`src/rtl/seq_divider_pkg.sv`:
```
// Shared utility types for the divider slice: shift selector and divider FSM states.
package seq_divider_pkg;

  typedef enum logic [1:0] {
    SHIFT_LEFT,
    SHIFT_RIGHT,
    ROTATE_LEFT,
    ROTATE_RIGHT
  } SHIFT_TYPE;

  typedef enum logic [1:0] {
    IDLE,
    RUN,
    FIX
  } DIV_STATE;

endpackage

```
`src/rtl/seq_divider_fast_adder.sv`:
```
// Grouped lookahead adder: bits ripple inside a group, group carries use generate/propagate.
module fast_adder #(
  parameter int unsigned word_width   = 8,
  parameter int unsigned cascade_size = 4
) (
  input  logic [word_width-1:0] A,
  input  logic [word_width-1:0] B,
  input  logic                  C_IN,
  output logic [word_width-1:0] SUM,
  output logic                  C_OUT
);
  localparam int unsigned NGROUPS = (word_width + cascade_size - 1) / cascade_size;

  logic [word_width-1:0] g;
  logic [word_width-1:0] p;

  assign g = A & B;
  assign p = A ^ B;

  always_comb begin
    logic carry;
    logic cbit;
    logic gg;
    logic pg;
    int unsigned idx;
    SUM   = '0;
    carry = C_IN;
    for (int unsigned grp = 0; grp < NGROUPS; grp++) begin
      gg   = 1'b0;
      pg   = 1'b1;
      cbit = carry;
      for (int unsigned k = 0; k < cascade_size; k++) begin
        idx = grp * cascade_size + k;
        if (idx < word_width) begin
          SUM[idx] = p[idx] ^ cbit;
          cbit     = g[idx] | (p[idx] & cbit);
          gg       = g[idx] | (p[idx] & gg);
          pg       = pg & p[idx];
        end
      end
      // Group carry-out comes from the lookahead terms, not the in-group ripple.
      carry = gg | (pg & carry);
    end
    C_OUT = carry;
  end

endmodule

```
`src/rtl/seq_divider.sv`:
```
// Sequential restoring divider, one quotient bit per clock, signed or unsigned operands.
module seq_divider
  import seq_divider_pkg::*;
#(
  parameter int unsigned word_width   = 8,
  parameter int unsigned cascade_size = 4
) (
  input  logic                  clk,
  input  logic                  reset,
  input  logic                  start,
  input  logic                  signed_op,
  input  logic [word_width-1:0] dividend,
  input  logic [word_width-1:0] divisor,
  output logic                  busy,
  output logic                  done,
  output logic [word_width-1:0] quotient,
  output logic [word_width-1:0] remainder,
  output logic                  div_by_zero
);
  localparam int unsigned CW = $clog2(word_width);
  localparam logic [CW-1:0] LAST = CW'(word_width - 1);
  localparam logic [word_width-1:0] ONE = {{(word_width-1){1'b0}}, 1'b1};

  DIV_STATE state_q, state_d;
  logic [CW-1:0]         cnt_q, cnt_d;
  logic [word_width-1:0] rem_q, rem_d;
  logic [word_width-1:0] dvd_q, dvd_d;
  logic [word_width-1:0] dvsr_q, dvsr_d;
  logic                  signed_q, signed_d;
  logic                  dvd_neg_q, dvd_neg_d;
  logic                  dvs_neg_q, dvs_neg_d;
  logic                  zero_q, zero_d;
  logic [word_width-1:0] quotient_q, quotient_d;
  logic [word_width-1:0] remainder_q, remainder_d;
  logic                  dbz_q, dbz_d;
  logic                  done_q, done_d;

  logic [word_width-1:0] shifted;
  logic [word_width-1:0] dvsr_n;
  logic [word_width-1:0] diff;
  logic                  c_out;
  logic                  trial_ok;

  assign shifted  = {rem_q[word_width-2:0], dvd_q[word_width-1]};
  assign dvsr_n   = ~dvsr_q;
  // The bit shifted out of the remainder means the trial value already exceeds the divisor.
  assign trial_ok = c_out | rem_q[word_width-1];

  fast_adder #(
    .word_width  (word_width),
    .cascade_size(cascade_size)
  ) u_sub (
    .A    (shifted),
    .B    (dvsr_n),
    .C_IN (1'b1),
    .SUM  (diff),
    .C_OUT(c_out)
  );

  always_comb begin
    state_d     = state_q;
    cnt_d       = cnt_q;
    rem_d       = rem_q;
    dvd_d       = dvd_q;
    dvsr_d      = dvsr_q;
    signed_d    = signed_q;
    dvd_neg_d   = dvd_neg_q;
    dvs_neg_d   = dvs_neg_q;
    zero_d      = zero_q;
    quotient_d  = quotient_q;
    remainder_d = remainder_q;
    dbz_d       = dbz_q;
    done_d      = 1'b0;
    unique case (state_q)
      IDLE: begin
        if (start) begin
          signed_d  = signed_op;
          dvd_neg_d = signed_op & dividend[word_width-1];
          dvs_neg_d = signed_op & divisor[word_width-1];
          cnt_d     = '0;
          rem_d     = '0;
          if (divisor == '0) begin
            zero_d  = 1'b1;
            dvd_d   = dividend;
            state_d = FIX;
          end else begin
            zero_d  = 1'b0;
            dvd_d   = (signed_op & dividend[word_width-1]) ? (~dividend + ONE) : dividend;
            dvsr_d  = (signed_op & divisor[word_width-1])  ? (~divisor + ONE)  : divisor;
            state_d = RUN;
          end
        end
      end
      RUN: begin
        rem_d = trial_ok ? diff : shifted;
        dvd_d = {dvd_q[word_width-2:0], trial_ok};
        cnt_d = cnt_q + CW'(1);
        if (cnt_q == LAST) state_d = FIX;
      end
      FIX: begin
        done_d  = 1'b1;
        state_d = IDLE;
        if (zero_q) begin
          quotient_d  = '1;
          remainder_d = dvd_q;
          dbz_d       = 1'b1;
        end else begin
          quotient_d  = (signed_q & (dvd_neg_q ^ dvs_neg_q)) ? (~dvd_q + ONE) : dvd_q;
          remainder_d = (signed_q & dvd_neg_q) ? (~rem_q + ONE) : rem_q;
          dbz_d       = 1'b0;
        end
      end
      default: state_d = IDLE;
    endcase
  end

  always_ff @(posedge clk or posedge reset) begin
    if (reset) begin
      state_q     <= IDLE;
      cnt_q       <= '0;
      rem_q       <= '0;
      dvd_q       <= '0;
      dvsr_q      <= '0;
      signed_q    <= 1'b0;
      dvd_neg_q   <= 1'b0;
      dvs_neg_q   <= 1'b0;
      zero_q      <= 1'b0;
      quotient_q  <= '0;
      remainder_q <= '0;
      dbz_q       <= 1'b0;
      done_q      <= 1'b0;
    end else begin
      state_q     <= state_d;
      cnt_q       <= cnt_d;
      rem_q       <= rem_d;
      dvd_q       <= dvd_d;
      dvsr_q      <= dvsr_d;
      signed_q    <= signed_d;
      dvd_neg_q   <= dvd_neg_d;
      dvs_neg_q   <= dvs_neg_d;
      zero_q      <= zero_d;
      quotient_q  <= quotient_d;
      remainder_q <= remainder_d;
      dbz_q       <= dbz_d;
      done_q      <= done_d;
    end
  end

  assign busy        = (state_q != IDLE);
  assign done        = done_q;
  assign quotient    = quotient_q;
  assign remainder   = remainder_q;
  assign div_by_zero = dbz_q;

endmodule
```
`config.mk`:
```
export PLATFORM = asap7
export DESIGN_NAME = seq_divider
export DESIGN_NICKNAME = d
export VERILOG_FILES = /design/src/rtl/seq_divider_pkg.sv /design/src/rtl/seq_divider_fast_adder.sv /design/src/rtl/seq_divider.sv
export SDC_FILE = /design/constraint.sdc
export NUM_CORES = 1
export LEC_CHECK = 0
export ABC_AREA = 1
export BUFFER_PORTS_ARGS = -buffer_cell BUFx2_ASAP7_75t_R
export CORE_MARGIN = 1
export CORE_UTILIZATION = 60
export CORNER = BC
export CTS_CLUSTER_DIAMETER = 10
export CTS_CLUSTER_SIZE = 25
export DETAILED_ROUTE_END_ITERATION = 16
export PLACE_DENSITY = 0.87
export SLEW_MARGIN = 25
export SYNTH_ARGS = -nofsm -noshare
export SYNTH_HDL_FRONTEND = slang
export SYNTH_HIERARCHICAL = 1
export SYNTH_MINIMUM_KEEP_SIZE = 0
export SYNTH_SLANG_ARGS = --single-unit
export TNS_END_PERCENT = 10
```
`constraint.sdc`:
```
# times in ps, capacitances in fF
create_clock -name clk -period 360 [get_ports clk]
set_input_delay 54 -clock clk [delete_from_list [all_inputs] [get_ports clk]]
set_output_delay 54 -clock clk [all_outputs]
set_load 0.5 [all_outputs]
```
==> key figures, run 1 <==
Status
  • Status: finished clean

Die
  • Rows: 34
  • Initial core utilization: 61.75%
  • I/O pins: 39
  • Die W: 11.39 um
  • Die ar.: ~130 um^2
  • Core footprint: 85.76 um^2
  • Die height: 11.39 um

Layout
  • Fin area: around 60 um^2
  • Final Net Count: approximately 520
  • Post-layout util: 69.69%
  • Antenna cells: 0
  • Area Growth Syn to Fin: 12.86%
  • Share of layout cells above drive strength 1: 20.88%
  • Final Non-Filler Cells: 566

Power and ir drop
  • Clock share of power: approximately 7%
  • Maximum VDD drop: 6506 uV
  • Switching pwr: around 710 uW
  • P_int: just over 800 uW
  • Sw frac: 46.24%
  • Seq pwr share: 32.6%
  • Leakage: 28.54 nW
  • Combinational share of power: 60.4%
  • P per Cell Area: 25,550 nW/um^2

Yosys
  • Area leader, netlist: DFFASRHQNx1
  • Yosys warning count: 33
  • Post-synthesis average cell area: 0.1292 um^2
  • Synth async-reset ratio: between 90% and 100%
  • Top cell type's share of synthesized area: roughly 37%
  • Number of synthesized register bits: 51
  • Post-Syn Instances: 410
  • Unique masters post-synth: 34
  • Synthesized area: 52.96 um^2
  • Seq/Total Area, Yosys: 36.51%
  • Dominant cells by area after synthesis: DFFASRHQNx1 (37%), NAND2x1 (8.1%), AO21x1 (7.3%), NOR2x1 (6.3%), OAI21x1 (5.9%)
  • Synth Flop Type: DFFASRHQNx1

Clocking
  • Clk Tree Root Cell: BUFx2
  • Clock latency on the worst-skew pair: roughly 47 ps
  • Max Root-Sink Buffers: 2
  • Clock sinks: about 50
  • CTS Buf Count: 5
  • CTS tree: built
  • Buffer count from post-CTS setup fixing: 0
  • Clk slew on worst S/H paths: 39 ps
  • Hold_buf cts: 0
  • Post-CTS Resized: 0
  • Htree depth: 2

Timing
  • Endpoints failing setup: 0
  • Final period util: 79.98%
  • Final setup TNS: 0 ps
  • Clock Skew: between 6 and 7 ps
  • Slew Limit Fails: 0
  • Fin crit period: between 200 and 300 ps
  • RSZ-0062 raised after global routing: no
  • Worst slew margin: about 50%
  • Final Hold Viols: 0
  • WHS: approximately 22 ps
  • Max Clock Freq: 3473 MHz
  • Worst slew pin tran: 159.2 ps

Setup path
  • Critical Path Max Stage Delay: roughly 61 ps
  • Worst Setup Path Type: register to register
  • Worst EP required: 391 ps
  • Crit start category: register
  • Worst R2R Path Depth: 13
  • Worst R2R Setup Slack: 72 ps
  • Worst setup EP type: register
  • R2r endpoint: rem_q[7]
  • Max stage delay cell, worst path: DFFASRHQNx1
  • Reg2reg start: rem_q[1]
  • Data arrival, critical path: about 320 ps
  • CP max FO: 5
  • Crit-path cells: INVx1, NAND2x1, AND2x2, NOR2x1, AOI21x1, INVx1, FAx1, INVx1, FAx1, FAx1, XNOR2x2, AO21x1, AO32x1

Drt
  • Via density: 6.454
  • Drt pass-1 iters: 3
  • Routed WL per cell: 1.608 um
  • Routed wire length: 910 um
  • DRC viols: 0
  • Routed Antenna Nets: 0
  • Via Count: 3,653
  • Initial DRC Count: 99

Placement
  • Post-DP HPWL: between 700 and 800 um
  • Dpl cells: 558
  • # port buffers: 38
  • RePlAce Congestion: 0.5689
  • Post-Place Cell Area: 58.87 um^2

Global route
  • Largest net degree at the start of global routing: 27
  • Vias in the first global route: 3,458
  • Grt total ovfl: 0
  • First-pass GRT wire length: 1542 um
  • GRT Overall Usage: under 10%

Hold path
  • Hold Path Class: input port to register
  • WHS Endpoint: signed_q
  • Hold_sp: signed_op
  • Hold Crit Depth: 2

Job
  • Max_cap viols: 0
-- metal layers --
layer	vias up	wire, um	track usage [%]
M4	17	114	2.619
M1	1427	-	-
M2	1986	311	21.25
M3	223	470	19.32
M6	0	0	0
M5	0	13	1.457
M7	-	0	0
-- state kept, by name, summed over array words and instances (netlist names) --
register and flops:
zero_q 1, state_q 2, dvd_neg_q 1, cnt_q 3, remainder 8, div_by_zero 1, dvs_neg_q 1, quotient 8
done 1, rem_q 8, signed_q 1, dvd_q 8, dvsr_q 8
-- how the worst max path moves through the flow --
stage          startpoint        to  slack [ps]
2_1_floorplan    rem_q[1]  rem_q[7]          90
3_3_place_gp     rem_q[1]  rem_q[7]          83
3_5_place_dp     rem_q[1]  rem_q[7]          79
4_1_cts          rem_q[1]  rem_q[7]          73
5_1_grt          rem_q[1]  rem_q[7]          62
6_report         rem_q[1]  rem_q[7]          72
-- cell usage after synthesis (3+ instances only) --
library cell / n
OAI21x1: 27
BUFx3: 3
OAI22x1: 5
BUFx2: 4
NOR2x2: 5
NOR3x1: 6
AND2x2: 9
NOR2x1: 38
AO32x1: 8
INVx1: 65
AO22x1: 4
OA21x2: 12
AOI21x1: 19
OR2x2: 3
NAND2x2: 3
AOI22x1: 5
NAND2x1: 49
FAx1: 6
DFFASRHQNx1: 51
INVx2: 8
AND3x1: 12
AO21x1: 44
XOR2x2: 9
-- worst max-delay path, delay by kind of cell, from the launching register on --
family | cells | cell delay [ps]
adders and majority gates | 3 | 60
xor gates and xnor gates | 1 | 24
DFF | 1 | 61
and+or+nand+nor | 3 | 40
AOI/OAI and AO/OA | 3 | 40
buffers and inverters | 3 | 48
-- power by group through the flow --
stage	Clock (mW)	Combinational (mW)	Sequential, mW
after global placement	0	0.903	0.501
after floorplan	0	0.842	0.470
after CTS	0.107	0.923	0.497
final	0.107	0.922	0.498
after detailed placement	0	0.920	0.504
after global routing	0.111	0.969	0.506
-- through the flow --
step | setup WS [ps] | total power [mW]
floorplan | 90.13 | 1.312
global placement | 83.39 | 1.404
detailed placement | 79.11 | 1.424
CTS | 72.78 | 1.526
global route | 61.54 | 1.585
finish | 72.06 | 1.527
-- placed cells by master, fill, tap and decap left out, types with 3 or more instances in the layout --
master / count
AND2x2: 9
AND3x1: 12
AO21x1: 44
AO22x1: 4
AO32x1: 8
AOI21x1: 19
AOI22x1: 5
BUFx2: 43
DFFASRHQNx1: 51
FAx1: 6
INVx1: 65
INVx2: 8
NAND2x1: 49
NAND2x2: 3
NOR2x1: 38
NOR2x2: 5
NOR3x1: 6
OA21x2: 12
OAI21x1: 27
OAI22x1: 5
OR2x2: 3
TIEHIx1: 53
XOR2x2: 9
-- logic make-up (layout without fill, tap and decap cells) --
| kind of cell | Yosys count | after routing | synth area share, % |
|---|---|---|---|
| and+or+nand+nor | 128 | 128 | 23.18 |
| adders and majority gates | 6 | 6 | 2.313 |
| other | 1 | 53 | 0.08260 |
| DFF | 51 | 51 | 36.51 |
| AOI/OAI and AO/OA | 126 | 126 | 25.61 |
| buffers and inverters | 87 | 123 | 8.976 |
| xor gates and xnor gates | 11 | 11 | 3.331 |
-- cell type report --
type                       count  area [um^2]
clock inverter                 3       0.5249
tap                           68        1.983
tie                           53        2.318
inverter                      76        3.558
fill                         444        26.00
clock buffer                   5       0.3645
sequential                    51        19.33
multi-input combinational    271        28.82
timing repair buffer          39        2.858
No activity file was read; power rests on OpenSTA's default activity.
==> inputs of run 2 (changes only) <==
CORE_UTILIZATION = 54   (was 60)
PLACE_DENSITY = 0.83   (was 0.87)
clock period = 260 ps   (was 360 ps; I/O delays follow)
==> key figures, run 2 (same netlist as run 1, synthesis figures left out) <==
Status
  • Failing checks: negative setup slack
  • Status: complete, but fails checks (was finished clean)

Timing
  • RSZ-0062 raised after global routing: yes (was no)
  • WHS: 6.146 ps (was 22.00 ps)
  • Worst slew margin: 61.69% (was 50.24%)
  • Clock Skew: 5.607 ps (was 6.706 ps)
  • Fin crit period: 261.1 ps (was 287.9 ps)
  • Final worst slack: -1.111 ps (was 72.06 ps)
  • Final Hold Viols: 0 (unchanged)
  • Final period util: 100.4% (was 79.98%)
  • Max Clock Freq: 3830 MHz (was 3473 MHz)
  • Worst slew pin tran: 122.6 ps (was 159.2 ps)
  • Endpoints failing setup: 1 (was 0)
  • Slew Limit Fails: 0 (unchanged)

Setup path
  • Crit path from: rem_q[1] (unchanged)
  • R2r endpoint: rem_q[7] (unchanged)
  • Critical Path Max Stage Delay: 51 ps (was 61 ps)
  • Worst Setup Path Type: register to register (unchanged)
  • Worst setup EP type: register (unchanged)
  • Crit-path cells: INVx2, NAND2x1, AND2x2, NOR2x1, AOI21x1, INVx1, FAx1, INVx1, FAx1, FAx1, XNOR2x2, AO21x1, AO32x1 (was INVx1, NAND2x1, AND2x2, NOR2x1, AOI21x1, INVx1, FAx1, INVx1, FAx1, FAx1, XNOR2x2, AO21x1, AO32x1)
  • Crit start category: register (unchanged)
  • Crit-path most repeated cell: FAx1
  • Worst R2R Path Depth: 13 (unchanged)
  • Data arrival, critical path: 292 ps (was 319 ps)
  • Reg2reg start: rem_q[1] (unchanged)
  • Worst EP required: 291 ps (was 391 ps)
  • Worst R2R Setup Slack: -1 ps (was 72 ps)
  • Max stage delay cell, worst path: DFFASRHQNx1 (unchanged)
  • CP max FO: 5 (unchanged)
  • End point of the critical path: rem_q[7] (unchanged)

Drt
  • Routed wire length: 901 um (was 910 um)
  • Routed wl M4: 104 um (was 114 um)
  • Via Count: 3,624 (was 3,653)
  • Routed WL per cell: 1.543 um (was 1.608 um)
  • M2 wire length: 313 um (was 311 um)
  • WL M3: 461 um (was 470 um)
  • Routed Antenna Nets: 0 (unchanged)
  • Via density: 6.205 (was 6.454)
  • Initial DRC Count: 88 (was 99)
  • DRC viols: 0 (unchanged)
  • Drt pass-1 iters: 3 (unchanged)

Clocking
  • Clk Tree Root Cell: BUFx2 (unchanged)
  • Clock sinks: 51 (unchanged)
  • Post-CTS Resized: 0 (unchanged)
  • CTS Buf Count: 5 (unchanged)
  • CTS tree: built (unchanged)
  • Htree depth: 2 (unchanged)
  • Clk slew on worst S/H paths: 37 ps (was 39 ps)
  • Clock latency on the worst-skew pair: 46 ps (was 47 ps)
  • Max Root-Sink Buffers: 2 (unchanged)

Global route
  • First-pass GRT wire length: 1560 um (was 1542 um)
  • GRT Overall Usage: 8.446% (was 9.187%)
  • Grt total ovfl: 0 (unchanged)
  • Vias in the first global route: 3,451 (was 3,458)
  • Largest net degree at the start of global routing: 52 (was 27)

Die
  • I/O pins: 39 (unchanged)
  • Die height: 11.90 um (was 11.39 um)
  • Core footprint: 95.53 um^2 (was 85.76 um^2)
  • Initial core utilization: 55.43% (was 61.75%)
  • Die ar.: 141.7 um^2 (was 129.8 um^2)
  • Die W: 11.90 um (was 11.39 um)
  • Rows: 36 (was 34)

Power and ir drop
  • Combinational share of power: 62.2% (was 60.4%)
  • Switching pwr: 984.5 uW (was 706.1 uW)
  • Leakage: 29.65 nW (was 28.54 nW)
  • Maximum VDD drop: 8340 uV (was 6506 uV)
  • Seq pwr share: 30.9% (was 32.6%)
  • P per Cell Area: 35,430 nW/um^2 (was 25,550 nW/um^2)
  • PnR Total Power: 2.168 mW (was 1.527 mW)
  • P_int: 1.183 mW (was 821.0 uW)
  • Clock share of power: 6.9% (was 7.0%)
  • Sw frac: 45.41% (was 46.24%)

Hold path
  • Hold Path Class: input port to register (unchanged)

Placement
  • # port buffers: 38 (unchanged)
  • Post-Place Setup Slack: 3.269 ps (was 79.11 ps)
  • RePlAce Congestion: 0.5474 (was 0.5689)
  • Post-DP HPWL: 741.6 um (was 741.5 um)
  • Post-Place Cell Area: 60.17 um^2 (was 58.87 um^2)

Layout
  • Post-layout util: 64.04% (was 69.69%)
  • Final Net Count: 537 (was 523)
  • Area Growth Syn to Fin: 15.53% (was 12.86%)
  • Share of layout cells above drive strength 1: 23.63% (was 20.88%)
  • Commonest non-fill, non-tap cell in the layout: INVx1 (unchanged)
  • Antenna cells: 0 (unchanged)
  • Commonest non-fill, non-tap cells in the layout: INVx1 (62), TIEHIx1 (53), DFFASRHQNx1 (51) (was INVx1 (65), TIEHIx1 (53), DFFASRHQNx1 (51))
  • Fin area: 61.18 um^2 (was 59.76 um^2)

Job
  • Max_cap viols: 0 (unchanged)
## run 2: changes by cell type in the layout (fill, tap and decap cells not counted)
| cell | before | now |
|---|---|---|
| INVx1 | 65 | 62 |
| CKINVDCx6p67 | 0 | 1 |
| INVx2 | 8 | 11 |
| CKINVDCx5p33 | 1 | 0 |
| BUFx3 | 1 | 15 |
## run 2: critical path: cells and delay by family, from the launching register on
| family | cells | cell delay [ps] |
|---|---|---|
| AO/OA/AOI/OAI | 3 | 40 |
| XOR/XNOR | 1 | 24 |
| adder cells (fa/ha/maj) | 3 | 60 |
| buffers and inverters | 3 | 38 |
| flip-flops | 1 | 51 |
| AND/OR/NAND/NOR | 3 | 34 |
## run 2: how the worst min path moves through the flow
stage / start / cells past startpoint / endpoint / slack (ps)
4_1_cts: dividend[7] / 3 / dvd_q[7] / 5
6_report: dividend[7] / 3 / dvd_q[7] / 6
5_1_grt: dividend[7] / 3 / dvd_q[7] / 4
2_1_floorplan: remainder[7] / 1 / remainder[7] / 37
3_5_place_dp: remainder[7] / 1 / remainder[7] / 38
3_3_place_gp: remainder[7] / 1 / remainder[7] / 38
## run 2: through the flow
| stage | cells | setup TNS (ps) |
|---|---|---|
| final | 584 | -1.111 |
| after global routing | 584 | -11.76 |
| after CTS | 584 | -2.253 |
| after detailed placement | 575 | 0 |
| after global placement | 575 | 0 |
| after floorplan | 462 | -1.681 |
## run 2: timing repair
action,CTS,global route
setup buffers,1,0
setup endpoints to repair,1,2
gates cloned,0,0
pin swaps,2,2
hold buffers,0,0
## run 2: power by group through the flow
stage	Clock (mW)	Sequential [mW]	Combinational, mW
final	0.150	0.669	1.35
after global routing	0.158	0.681	1.42
after CTS	0.152	0.670	1.35
after detailed placement	0	0.680	1.34
after global placement	0	0.675	1.32
after floorplan	0	0.653	1.17
## run 2: metal layers
metal | track usage, % | share of wire [%] | up-vias
M1 | - | - | 1455
M2 | 19.26 | 35 | 1943
M3 | 18.02 | 51 | 204
M4 | 2.024 | 12 | 22
M5 | 1.707 | 2.3 | 0
M6 | 0 | 0 | 0
M7 | 0 | 0 | -
## run 2: final cells by class
| class | instances | area, um^2 |
|---|---|---|
| Tap cell | 72 | 2.100 |
| Tie cell | 53 | 2.318 |
| Sequential cell | 51 | 19.33 |
| Fill cell | 533 | 34.35 |
| Multi-Input combinational cell | 271 | 28.82 |
| Inverter | 76 | 3.601 |
| Clock inverter | 3 | 0.5540 |
| Timing Repair Buffer | 53 | 4.082 |
| Clock buffer | 5 | 0.3645 |
==> inputs of run 3 (changes only) <==
CELL_PAD_IN_SITES_DETAIL_PLACEMENT = 1   (was not set)
CELL_PAD_IN_SITES_GLOBAL_PLACEMENT = 2   (was not set)
CORE_UTILIZATION = 36   (was 54)
GPL_ROUTABILITY_DRIVEN = 0   (was not set)
PLACE_DENSITY = 0.84   (was 0.83)
==> key figures, run 3 (same netlist as run 1, synthesis figures left out) <==
Drt
  • Initial DRC Count: 63 (was 88)
  • Routed wire length: 1038 um (was 901 um)
  • DRC viols: 0 (unchanged)
  • Drt pass-1 iters: 3 (unchanged)
  • Via density: 6.070 (was 6.205)
  • Routed WL per cell: 1.721 um (was 1.543 um)
  • Via Count: 3,660 (was 3,624)
  • Routed Antenna Nets: 0 (unchanged)

Setup path
  • Crit start category: register (unchanged)
  • Worst EP required: 292 ps (was 291 ps)
  • Reg2reg start: dvsr_q[2] (was rem_q[1])
  • CP bufs+invs: 3 (unchanged)
  • Crit-path cells: BUFx3, AOI22x1, OAI21x1, AOI21x1, INVx1, FAx1, INVx1, FAx1, FAx1, XNOR2x2, AO21x1, AO32x1 (was INVx2, NAND2x1, AND2x2, NOR2x1, AOI21x1, INVx1, FAx1, INVx1, FAx1, FAx1, XNOR2x2, AO21x1, AO32x1)
  • CP max FO: 3 (was 5)
  • Top delay family on crit path: compound AO/OA/AOI/OAI gates (was adder cells)
  • Crit-path most repeated cell: FAx1 (unchanged)
  • Max stage delay cell, worst path: DFFASRHQNx1 (unchanged)
  • Critical Path Max Stage Delay: 50 ps (was 51 ps)
  • Data arrival, critical path: 289 ps (was 292 ps)
  • Worst setup EP type: register (unchanged)
  • Worst Setup Path Type: register to register (unchanged)
  • Crit path from: dvsr_q[2] (was rem_q[1])

Die
  • Die height: 14.13 um (was 11.90 um)
  • Die W: 14.13 um (was 11.90 um)
  • Rows: 44 (was 36)
  • Die ar.: 199.6 um^2 (was 141.7 um^2)
  • Initial core utilization: 36.85% (was 55.43%)
  • Core footprint: 143.7 um^2 (was 95.53 um^2)
  • I/O pins: 39 (unchanged)

Hold path
  • Hold_sp: signed_op (was dividend[7])
  • Hold Path Class: input port to register (unchanged)

Clocking
  • CTS Buf Count: 5 (unchanged)
  • Clock sinks: 51 (unchanged)
  • CTS tree: built (unchanged)
  • Hold_buf cts: 0 (unchanged)
  • Htree depth: 2 (unchanged)
  • Post-CTS Resized: 0 (unchanged)
  • Clock latency on the worst-skew pair: 45 ps (was 46 ps)
  • Clk Tree Root Cell: BUFx4 (was BUFx2)
  • Max Root-Sink Buffers: 2 (unchanged)
  • Clk slew on worst S/H paths: 22 ps (was 37 ps)

Timing
  • Endpoints failing setup: 0 (was 1)
  • Final setup TNS: 0 ps (was -1.111 ps)
  • Final worst slack: 2.953 ps (was -1.111 ps)
  • Worst slew pin tran: 93.47 ps (was 122.6 ps)
  • Final period util: 98.86% (was 100.4%)
  • Slew Limit Fails: 0 (unchanged)
  • Max Clock Freq: 3890 MHz (was 3830 MHz)
  • Clock Skew: 2.939 ps (was 5.607 ps)
  • Fin crit period: 257.0 ps (was 261.1 ps)
  • RSZ-0062 raised after global routing: yes (unchanged)
  • Worst slew margin: 70.79% (was 61.69%)
  • Final Hold Viols: 0 (unchanged)

Placement
  • Post-DP HPWL: 849.8 um (was 741.6 um)
  • Dpl cells: 593 (was 575)
  • # port buffers: 38 (unchanged)
  • Post-Place Setup Slack: 2.930 ps (was 3.269 ps)

Layout
  • Commonest non-fill, non-tap cells in the layout: INVx1 (62), TIEHIx1 (53), DFFASRHQNx1 (51) (unchanged)
  • Final Non-Filler Cells: 603 (was 584)
  • Post-layout util: 43.19% (was 64.04%)
  • Area Growth Syn to Fin: 17.21% (was 15.53%)
  • Final Net Count: 540 (was 537)
  • Share of layout cells above drive strength 1: 24.08% (was 23.63%)
  • Fill count: 990 (was 533)
  • Commonest non-fill, non-tap cell in the layout: INVx1 (unchanged)
  • Antenna cells: 0 (unchanged)

Power and ir drop
  • Leakage: 30.29 nW (was 29.65 nW)
  • Maximum VDD drop: 5104 uV (was 8340 uV)
  • PnR Total Power: 2.239 mW (was 2.168 mW)
  • P per Cell Area: 36,070 nW/um^2 (was 35,430 nW/um^2)

Job
  • Max_cap viols: 0 (unchanged)

Global route
  • Largest net degree at the start of global routing: 27 (was 52)
  • GRT Overall Usage: 6.799% (was 8.446%)
  • Vias in the first global route: 3,498 (was 3,451)
  • First-pass GRT wire length: 1721 um (was 1560 um)
  • Grt total ovfl: 0 (unchanged)

Status
  • Status: finished clean (was complete, but fails checks)
[run 3: per-layer routing]
layer | vias up | track usage, % | wire length, um
M7 | - | 0 | 0
M6 | 0 | 0 | 0
M5 | 0 | 1.415 | 17
M4 | 22 | 2.104 | 68
M3 | 116 | 12.96 | 497
M2 | 2061 | 16.74 | 454
M1 | 1461 | - | -
[run 3: cell type report]
cell class,instances,area [um^2],share of cell area (%)
Clock inverter,1,0.1021,0.1644
Multi-Input combinational cell,271,28.82,46.44
Sequential cell,51,19.33,31.15
Clock buffer,7,0.9769,1.574
Tie cell,53,2.318,3.735
Inverter,76,3.601,5.802
Tap cell,88,2.566,4.134
Timing Repair Buffer,56,4.345,7.000
[run 3: metrics by stage]
| step | area [um^2] | hold slack, ps |
|---|---|---|
| 2_1_floorplan | 55.27 | 36.82 |
| 3_3_place_gp | 60.81 | 38.30 |
| 3_5_place_dp | 60.81 | 38.61 |
| 4_1_cts | 61.98 | 9.034 |
| 5_1_grt | 62.07 | 7.740 |
| 6_report | 62.07 | 9.536 |
[run 3: final timing paths]
check	depth (start not counted)	end	slack (ps)
min reg2reg	1	remainder[7]	38
min	2	signed_q	10
max	12	rem_q[7]	3
max in group asynchronous	3	dvsr_q[4]	225
min in group asynchronous	3	rem_q[4]	14
max reg2reg	12	rem_q[7]	3
[run 3: power by group]
part	switching (mW)	leakage [nW]	total, mW	internal (mW)
Combinational	0.736	23.5	1.38	0.641
Clock	0.101	0.919	0.202	0.101
Sequential	0.149	5.90	0.659	0.510
Total	0.987	30.3	2.24	1.25
[run 3: repair_timing]
item	CTS	global route
setup buffers	1	1
endpoints found under the setup margin	1	2
pin swaps	0	2
